### src/rtl/hangy_guesser.sv
// hangy_guesser: plays a hangman game chip by trying letters 0..LETTER_MAX in order.
// Define HANGY_GUESSER_MISS_COUNT_EN to build the miss counter.
module hangy_guesser #(
  parameter int SETTLE_CYCLES = 8,
  parameter int LETTER_MAX    = 25
) (
  input  logic       clk,
  input  logic       reset,
  input  logic       start,
  output logic       game_next,
  output logic [4:0] game_char,
  input  logic [4:0] game_guessed,
  input  logic       game_win,
  input  logic       game_lose,
  output logic       busy,
  output logic       done,
  output logic       result_win,
  output logic       exhausted,
  output logic [4:0] cur_letter,
  output logic [2:0] hit_count,
  output logic [3:0] miss_count
);

  localparam int CW = $clog2(SETTLE_CYCLES + 2);

  typedef enum logic [3:0] {
    IDLE, ARM, GEN_WAIT, PRESENT, STROBE,
    SETTLE, EVAL, DONE, RESTART
  } state_t;

  state_t state, state_n;

  logic [CW-1:0] cnt;
  logic [4:0]    letter;
  logic [4:0]    snap;
  logic [4:0]    char_q;
  logic [2:0]    hit_q;
  logic          win_q;
  logic          exh_q;
  logic          clr;
  logic          hit_now;
  logic          last;

  assign last    = letter == 5'(LETTER_MAX);
  assign hit_now = game_guessed != snap;
  assign clr     = (state == IDLE && start) ||
                   (state == RESTART && state_n == ARM);

  always_ff @(posedge clk) begin
    if (reset) state <= IDLE;
    else       state <= state_n;
  end

  always_comb begin
    state_n = state;
    unique case (state)
      IDLE:     if (start) state_n = ARM;
      ARM:      state_n = GEN_WAIT;
      GEN_WAIT: if (cnt == CW'(1)) state_n = PRESENT;
      PRESENT:  state_n = STROBE;
      STROBE:   state_n = SETTLE;
      SETTLE:   if (cnt == CW'(SETTLE_CYCLES - 1)) state_n = EVAL;
      EVAL:     state_n = (game_win || game_lose || last) ? DONE : PRESENT;
      DONE:     if (start && !exh_q) state_n = RESTART;
      RESTART:  if (cnt == CW'(1)) state_n = ARM;
      default:  state_n = IDLE;
    endcase
  end

  always_ff @(posedge clk) begin
    if (reset) begin
      cnt    <= '0;
      letter <= '0;
      snap   <= '0;
      char_q <= '0;
      hit_q  <= '0;
      win_q  <= 1'b0;
      exh_q  <= 1'b0;
    end else begin
      cnt <= (state_n != state) ? '0 : cnt + 1'b1;
      if (clr) begin
        letter <= '0;
        hit_q  <= '0;
        win_q  <= 1'b0;
        exh_q  <= 1'b0;
      end
      if (state == GEN_WAIT && state_n == PRESENT) char_q <= letter;
      if (state == PRESENT) snap <= game_guessed;
      if (state == EVAL) begin
        if (hit_now && hit_q != 3'd7) hit_q <= hit_q + 3'd1;
        // win is checked first so a simultaneous lose still reports a win
        if (game_win) win_q <= 1'b1;
        else if (game_lose) win_q <= 1'b0;
        else if (last) exh_q <= 1'b1;
        else begin
          letter <= letter + 5'd1;
          char_q <= letter + 5'd1;
        end
      end
    end
  end

`ifdef HANGY_GUESSER_MISS_COUNT_EN
  logic [3:0] miss_q;
  always_ff @(posedge clk) begin
    if (reset || clr) miss_q <= '0;
    else if (state == EVAL && !hit_now && miss_q != 4'd15)
      miss_q <= miss_q + 4'd1;
  end
  assign miss_count = miss_q;
`else
  assign miss_count = '0;
`endif

  assign game_next  = (state == ARM) || (state == STROBE) ||
                      (state == RESTART && cnt == '0);
  assign game_char  = char_q;
  assign busy       = (state != IDLE) && (state != DONE);
  assign done       = state == DONE;
  assign result_win = win_q;
  assign exhausted  = exh_q;
  assign cur_letter = letter;
  assign hit_count  = hit_q;

endmodule

### config.mk
export PLATFORM = asap7
export DESIGN_NAME = hangy_guesser
export DESIGN_NICKNAME = d
export VERILOG_FILES = /design/src/rtl/hangy_guesser.sv
export SDC_FILE = /design/constraint.sdc
export NUM_CORES = 1
export LEC_CHECK = 0
export ABC_AREA = 1
export BUFFER_PORTS_ARGS = -buffer_cell BUFx2_ASAP7_75t_R
export CAP_MARGIN = 0
export CELL_PAD_IN_SITES_DETAIL_PLACEMENT = 0
export CELL_PAD_IN_SITES_GLOBAL_PLACEMENT = 1
export CORE_MARGIN = 1
export CORE_UTILIZATION = 45
export CORNER = TC
export CTS_CLUSTER_SIZE = 12
export DETAILED_ROUTE_END_ITERATION = 6
export PLACE_DENSITY_LB_ADDON = 0.1
export SLEW_MARGIN = 20
export SYNTH_ARGS = -nofsm -noshare
export SYNTH_HDL_FRONTEND = slang
export SYNTH_SLANG_ARGS = --single-unit
### constraint.sdc
# times in ps, capacitances in fF
create_clock -name clk -period 310 [get_ports clk]
set_input_delay 62 -clock clk [delete_from_list [all_inputs] [get_ports clk]]
set_output_delay 62 -clock clk [all_outputs]
set_load 2 [all_outputs]
==> key figures, run 1 <==
Detailed routing
  – Pre-antenna DRT Iters: 3
  – Vias post-DR: 1,973
  – Via density: 5.85
  – WL per Instance: 1.50 um
  – Detailed-routed wire length on M4: 41 um
  – Antenna Nets Post-Route: 0
  – WL M3: 228 um
  – DRT iter0 DRCs: 30
  – DRC viols: 0
  – Final WL: 506 um
  – Routed M2 length: 225 um

Final layout
  – Diodes inserted: 0
  – Share of cells above drive strength 1: 42.3%
  – Most frequent cells in the layout: 29 x NAND2x1, 29 x BUFx2, 25 x INVx1, 25 x DFFHQNx1, 23 x BUFx3
  – Area delta synth->final: 18.4%
  – Nets: 291

Min path
  – Hold WC Path Type: input port to flop

Floorplanning
  – Initial Utilization: 46.5%
  – Die W: 10.0 um
  – Row count: 29
  – Die Y: 10.0 um
  – Core Area: 62.6 um2
  – # IOs: 32
  – Die ar.: 101 um2

Power
  – Pwr dens: 7370 nW/um2
  – Tot Pwr: 0.000254 W
  – Static Leak: 33.6 nW
  – Peak supply drop: 2.15 mV

Global routing
  – Largest net degree at the start of global routing: 15
  – Vias in the first global route: 1,811
  – GRT Residual Overflow: 0
  – Total GRT Usage: 6.31%
  – First-pass GRT wire length: 815 um

Logic synthesis
  – Seq/Total Area, Yosys: 28.1%
  – Mean area per synthesized cell: 0.125 um2
  – Synthesized flop and latch total: 28
  – Synth Instances: 233
  – Syn Std Cell Area: 29.1 um2
  – Yosys Warn Count: 1
  – Distinct cells, synth: 31

STA
  – Final Cycle Share: 97.8%
  – Minimum clock period after layout: 303 ps
  – Hold Slack: 36.6 ps
  – Tightest Pin Transition: 93.7 ps
  – Final setup skew: 5.16 ps
  – Slew headroom: 70.7%
  – Slew Viols, Final: 0
  – RSZ-0062 raised after global routing: yes
  – Worst setup margin: 6.86 ps
  – Endpoints failing setup: 0
  – Final Hold Fails: 0
  – FMAX: 3300 MHz

Worst setup path
  – Crit path kind: flop to primary output
  – R2r setup slk: 16 ps
  – Worst setup SP type: flop
  – Crit Path Max Fanout: 5
  – Worst setup EP type: primary output
  – Data required time of the worst path: 248 ps
  – Worst Path Arrival: 241 ps

Clock tree
  – Clk buf depth: 2
  – CTS tree: built
  – Clock Latency Late Sink: 51 ps
  – CTS Buf Count: 3
  – Hold buffers post-CTS: 0
  – Clk sink count: 28
  – Reg clk slew, reported paths: 46 ps
  – H-tree depth: 1
  – Root Driver: BUFx2

Outcome
  – Status: finished clean

Place
  – Gpl congestion: 0.546
  – Dpl ws: 22.0 ps
  – DP HPWL: 392 um
  – Port bufs: 27

Flow run
  – Max Cap Viol: 0
==> state kept, by name (all words and copies together), names as in the netlist <==
signal      count
cnt             4
cur_letter      5
game_char       5
hit_count       3
state           4
result_win      1
exhausted       1
snap            5
==> layer usage <==
metal  part of all wire, %  global-route usage (%)
M5                     2.0                    1.40
M2                      44                    15.3
M6                       0                       0
M3                      45                    11.7
M4                     8.1                    2.29
M7                       0                       0
==> timing repair <==
item,in CTS,in global routing
endpoints found under the setup margin,2,2
setup buffers,9,9
gates resized for setup,9,3
pin swaps,1,3
==> metrics by stage <==
step | cells | cell area (um2) | utilization [%] | TNS (ps)
floorplan | 236 | 29.2 | - | 0
global placement | 316 | 32.3 | 51.5 | 0
detailed placement | 316 | 32.3 | 51.5 | 0
CTS | 328 | 33.5 | 53.5 | 0
global route | 337 | 34.4 | 55.0 | -2.42
finish | 337 | 34.4 | 55.0 | 0
==> Yosys cell counts <==
| cell type | number | area share, % |
|---|---|---|
| AND2x2 | 8 | 2.4 |
| AND2x4 | 3 | 1.5 |
| AND3x1 | 4 | 1.2 |
| AND4x1 | 2 | 0.70 |
| AO21x1 | 5 | 1.5 |
| AO221x1 | 3 | 1.5 |
| AO32x1 | 1 | 0.40 |
| AOI21x1 | 18 | 7.2 |
| AOI22x1 | 1 | 0.50 |
| BUFx12f | 1 | 0.90 |
| BUFx2 | 8 | 2.0 |
| BUFx6f | 2 | 1.0 |
| DFFHQNx1 | 28 | 28 |
| INVx1 | 26 | 3.9 |
| INVx2 | 6 | 1.2 |
| INVx3 | 3 | 0.75 |
| INVx4 | 1 | 0.30 |
| NAND2x1 | 31 | 9.3 |
| NAND2x2 | 6 | 3.0 |
| NAND3x1 | 7 | 3.9 |
| NAND3x2 | 2 | 2.0 |
| NOR2x1 | 21 | 6.3 |
| NOR2x2 | 5 | 2.5 |
| NOR3x1 | 5 | 2.8 |
| OA211x2 | 6 | 2.4 |
| OA21x2 | 6 | 2.1 |
| OAI21x1 | 10 | 4.0 |
| OR3x1 | 3 | 0.90 |
| TIELOx1 | 1 | 0.15 |
| XNOR2x2 | 1 | 0.55 |
| XOR2x2 | 9 | 5.0 |
==> critical path, cell delays in order (launching register included) <==
cell      delay [ps]
DFFHQNx2          85
BUFx6f            28
NAND2x2           15
OA21x2            29
OAI21x1           11
BUFx3             20
==> final timing paths <==
check                  start            to  cells after the start
max reg2reg         state[0]        cnt[0]                      8
max                 state[3]     game_next                      5
min          game_guessed[4]       snap[4]                      2
min reg2reg     game_char[2]  game_char[2]                      3
==> power by group <==
part | internal, W | total [W] | leakage [nW] | switching, W
sequential | 0.000115 | 0.000121 | 6.31 | 0.00000610
combinational | 0.0000397 | 0.0000917 | 27.1 | 0.0000519
clock | 0.0000102 | 0.0000411 | 0.205 | 0.0000309
==> final cells by class <==
class                   count  area [um2]
flip-flops and latches     28        8.21
tie cells                   4       0.175
clock buffers               3       0.219
multi-input cells         157        18.1
repair buffers             51        4.20
fillers                   355        28.2
well taps                  58        1.69
inverters                  36        1.81
==> cells by family (layout without fill, tap and decap cells) <==
| group | after synthesis | after routing | share of synthesized area (%) |
|---|---|---|---|
| AO/OA/AOI/OAI | 50 | 50 | 19.7 |
| buffers and inverters | 47 | 90 | 10.1 |
| flip-flops | 28 | 28 | 28.1 |
| XOR/XNOR | 10 | 10 | 5.52 |
| AND/OR/NAND/NOR | 97 | 97 | 36.5 |
| other | 1 | 4 | 0.150 |
Note: power is estimated with default switching activity, not from simulation.
==> run 2: changes to the inputs <==
--- a/config.mk
+++ b/config.mk
@@ -11,7 +11,7 @@
 export CELL_PAD_IN_SITES_DETAIL_PLACEMENT = 0
 export CELL_PAD_IN_SITES_GLOBAL_PLACEMENT = 1
 export CORE_MARGIN = 1
-export CORE_UTILIZATION = 45
+export CORE_UTILIZATION = 41
 export CORNER = TC
 export CTS_CLUSTER_SIZE = 12
 export DETAILED_ROUTE_END_ITERATION = 6
==> constraint.sdc (replaced) <==
# times in ps, capacitances in fF
create_clock -name clk -period 270 [get_ports clk]
set_input_delay 54 -clock clk [delete_from_list [all_inputs] [get_ports clk]]
set_output_delay 54 -clock clk [all_outputs]
set_load 2 [all_outputs]
==> run 2 against run 1 <==
  * The flow now finishes with violations (negative setup slack)
  * Die area increased by 7.8%
  * Cell count rose by 4.5%
  * Critical path depth is the same
  * Clock skew up 0.097 ps
  * Worst hold slack got worse by 10 ps
  * Via count is 3.7% higher
  * Power is 23% higher
  * Core utilization decreased by 1.7 points
  * Sequential cell count is the same
  * Sequential share of layout area down 1.2 points
  * Register-to-register slack lost 32 ps
  * Worst setup slack worse by 28 ps
  * Critical path type unchanged
  * Largest cell class unchanged
  * Highest routed layer unchanged
==> key figures, run 2 (synthesis results as in run 1) <==
Outcome
  – Status: complete, but fails checks
  – Failing checks: negative setup slack

STA
  – RSZ-0062 raised after global routing: yes
  – FMAX: 3430 MHz
  – Worst setup margin: -21.4 ps
  – Tightest Pin Transition: 64.9 ps
  – Slew headroom: 79.7%
  – Minimum clock period after layout: 291 ps
  – Final setup skew: 5.26 ps
  – Slew Viols, Final: 0
  – Final Cycle Share: 108%
  – Final Hold Fails: 0
  – Endpoints failing setup: 13

Final layout
  – Area delta synth->final: 24.3%
  – Diodes inserted: 0
  – Final instance area: 36.1 um2
  – Most common cell after layout, fill and taps aside: BUFx3
  – Share of cells above drive strength 1: 45.2%
  – Nets: 303
  – Most frequent cells in the layout: 32 x BUFx3, 27 x NAND2x1, 27 x BUFx2, 26 x DFFHQNx1, 25 x INVx1

Min path
  – HP Start: game_guessed[0]
  – Hold WC Path Type: input port to flop

Worst setup path
  – Critical path cell sequence: AND2x4 -> NAND2x2 -> OA21x2 -> OAI21x1 -> BUFx3
  – Worst r2r src: state[2]
  – Data required time of the worst path: 216 ps
  – CP startpoint: state[3]
  – Max incr delay on CP: 83 ps
  – Worst setup SP type: flop
  – Worst setup EP type: primary output
  – Crit Path Max Fanout: 4
  – Worst r2r path cells: 9
  – Worst Path Arrival: 237 ps
  – Slowest library cell on the worst path: DFFHQNx2
  – Reg2Reg Capture Point: cnt[0]
  – Crit path kind: flop to primary output
  – Worst setup path end: game_next
  – R2r setup slk: -16 ps

Clock tree
  – Clk buf depth: 2
  – Clock Latency Late Sink: 54 ps
  – CTS Buf Count: 3
  – Clk sink count: 28
  – CTS tree: built
  – Reg clk slew, reported paths: 49 ps
  – H-tree depth: 1
  – Hold buffers post-CTS: 0
  – Root Driver: BUFx2

Power
  – Tot Pwr: 0.000311 W
  – Static Leak: 37.1 nW
  – Pwr dens: 8620 nW/um2
  – Peak supply drop: 2.22 mV

Floorplanning
  – # IOs: 32
  – Die W: 10.4 um
  – Die Y: 10.4 um
  – Die ar.: 109 um2
  – Initial Utilization: 42.9%
  – Row count: 30
  – Core Area: 67.8 um2

Global routing
  – First-pass GRT wire length: 901 um
  – Largest net degree at the start of global routing: 16
  – Vias in the first global route: 1,990
  – Total GRT Usage: 6.33%
  – GRT Residual Overflow: 0

Place
  – DP HPWL: 427 um
  – Port bufs: 27
  – Cell Area, Placed: 33.2 um2
  – Gpl congestion: 0.554

Flow run
  – Max Cap Viol: 0

Detailed routing
  – WL per Instance: 1.57 um
  – Final WL: 554 um
  – Pre-antenna DRT Iters: 4
  – DRC viols: 0
  – Antenna Nets Post-Route: 0
  – Via density: 5.81
  – DRT iter0 DRCs: 23
  – Vias post-DR: 2,046
## run 2: cell types whose count changed in the layout (fill, tap and decap cells not counted), sizes merged
| cell | change |
|---|---|
| BUF | +13 |
## run 2: stage by stage
step,setup WS [ps],instances,hold slack (ps),TNS (ps),utilization [%]
after global placement,-6.37,327,69.7,-25.2,49.0
after floorplan,8.04,236,69.4,0,-
final,-21.4,352,26.1,-132,53.3
after CTS,-23.6,346,25.3,-139,52.3
after detailed placement,-3.83,327,71.2,-14.5,49.0
after global routing,-31.4,352,23.3,-275,53.3
## run 2: worst min-delay path by stage
stage | endpoint | slack [ps] | depth (start not counted)
finish | snap[0] | 26 | 2
global route | snap[2] | 23 | 2
CTS | snap[3] | 25 | 2
detailed placement | game_char[2] | 71 | 3
global placement | game_char[2] | 70 | 3
floorplan | game_char[0] | 69 | 3
## run 2: critical path: cells and delay by family, from the launching register on
| family | cells | cell delay (ps) |
|---|---|---|
| DFF | 1 | 83 |
| and+or+nand+nor | 2 | 45 |
| AOI/OAI and AO/OA | 2 | 36 |
| buffers and inverters | 1 | 20 |
## run 2: repair_timing
| action | 4_1_cts | 5_1_grt |
|---|---|---|
| pin swaps | 13 | 7 |
| resized for setup | 15 | 3 |
| setup buffers | 15 | 6 |
| endpoints found under the setup margin | 13 | 21 |
| endpoints found under the hold margin | 0 | 0 |
## run 2: report_power, final
part | switching, W | total [W] | internal [W] | leakage, nW
clock network | 0.0000387 | 0.0000570 | 0.0000183 | 0.341
registers | 0.00000494 | 0.000136 | 0.000131 | 6.26
logic | 0.0000654 | 0.000118 | 0.0000527 | 30.5
total | 0.000109 | 0.000311 | 0.000202 | 37.1
## run 2: layout make-up
type / count / area [um2]
Clock buffer: 4 / 0.335
Fill cell: 366 / 31.7
Inverter: 36 / 1.81
Multi-Input combinational cell: 157 / 18.3
Sequential cell: 28 / 8.19
Tap cell: 60 / 1.75
Tie cell: 4 / 0.175
Timing Repair Buffer: 63 / 5.57
## run 2: metal layers
layer | GRT usage [%] | up-vias | wire, um
M5 | 1.23 | 0 | 8
M1 | - | 853 | -
M3 | 12.6 | 93 | 255
M6 | 0 | 0 | 0
M4 | 1.88 | 15 | 44
M7 | 0 | - | 0
M2 | 14.9 | 1085 | 245
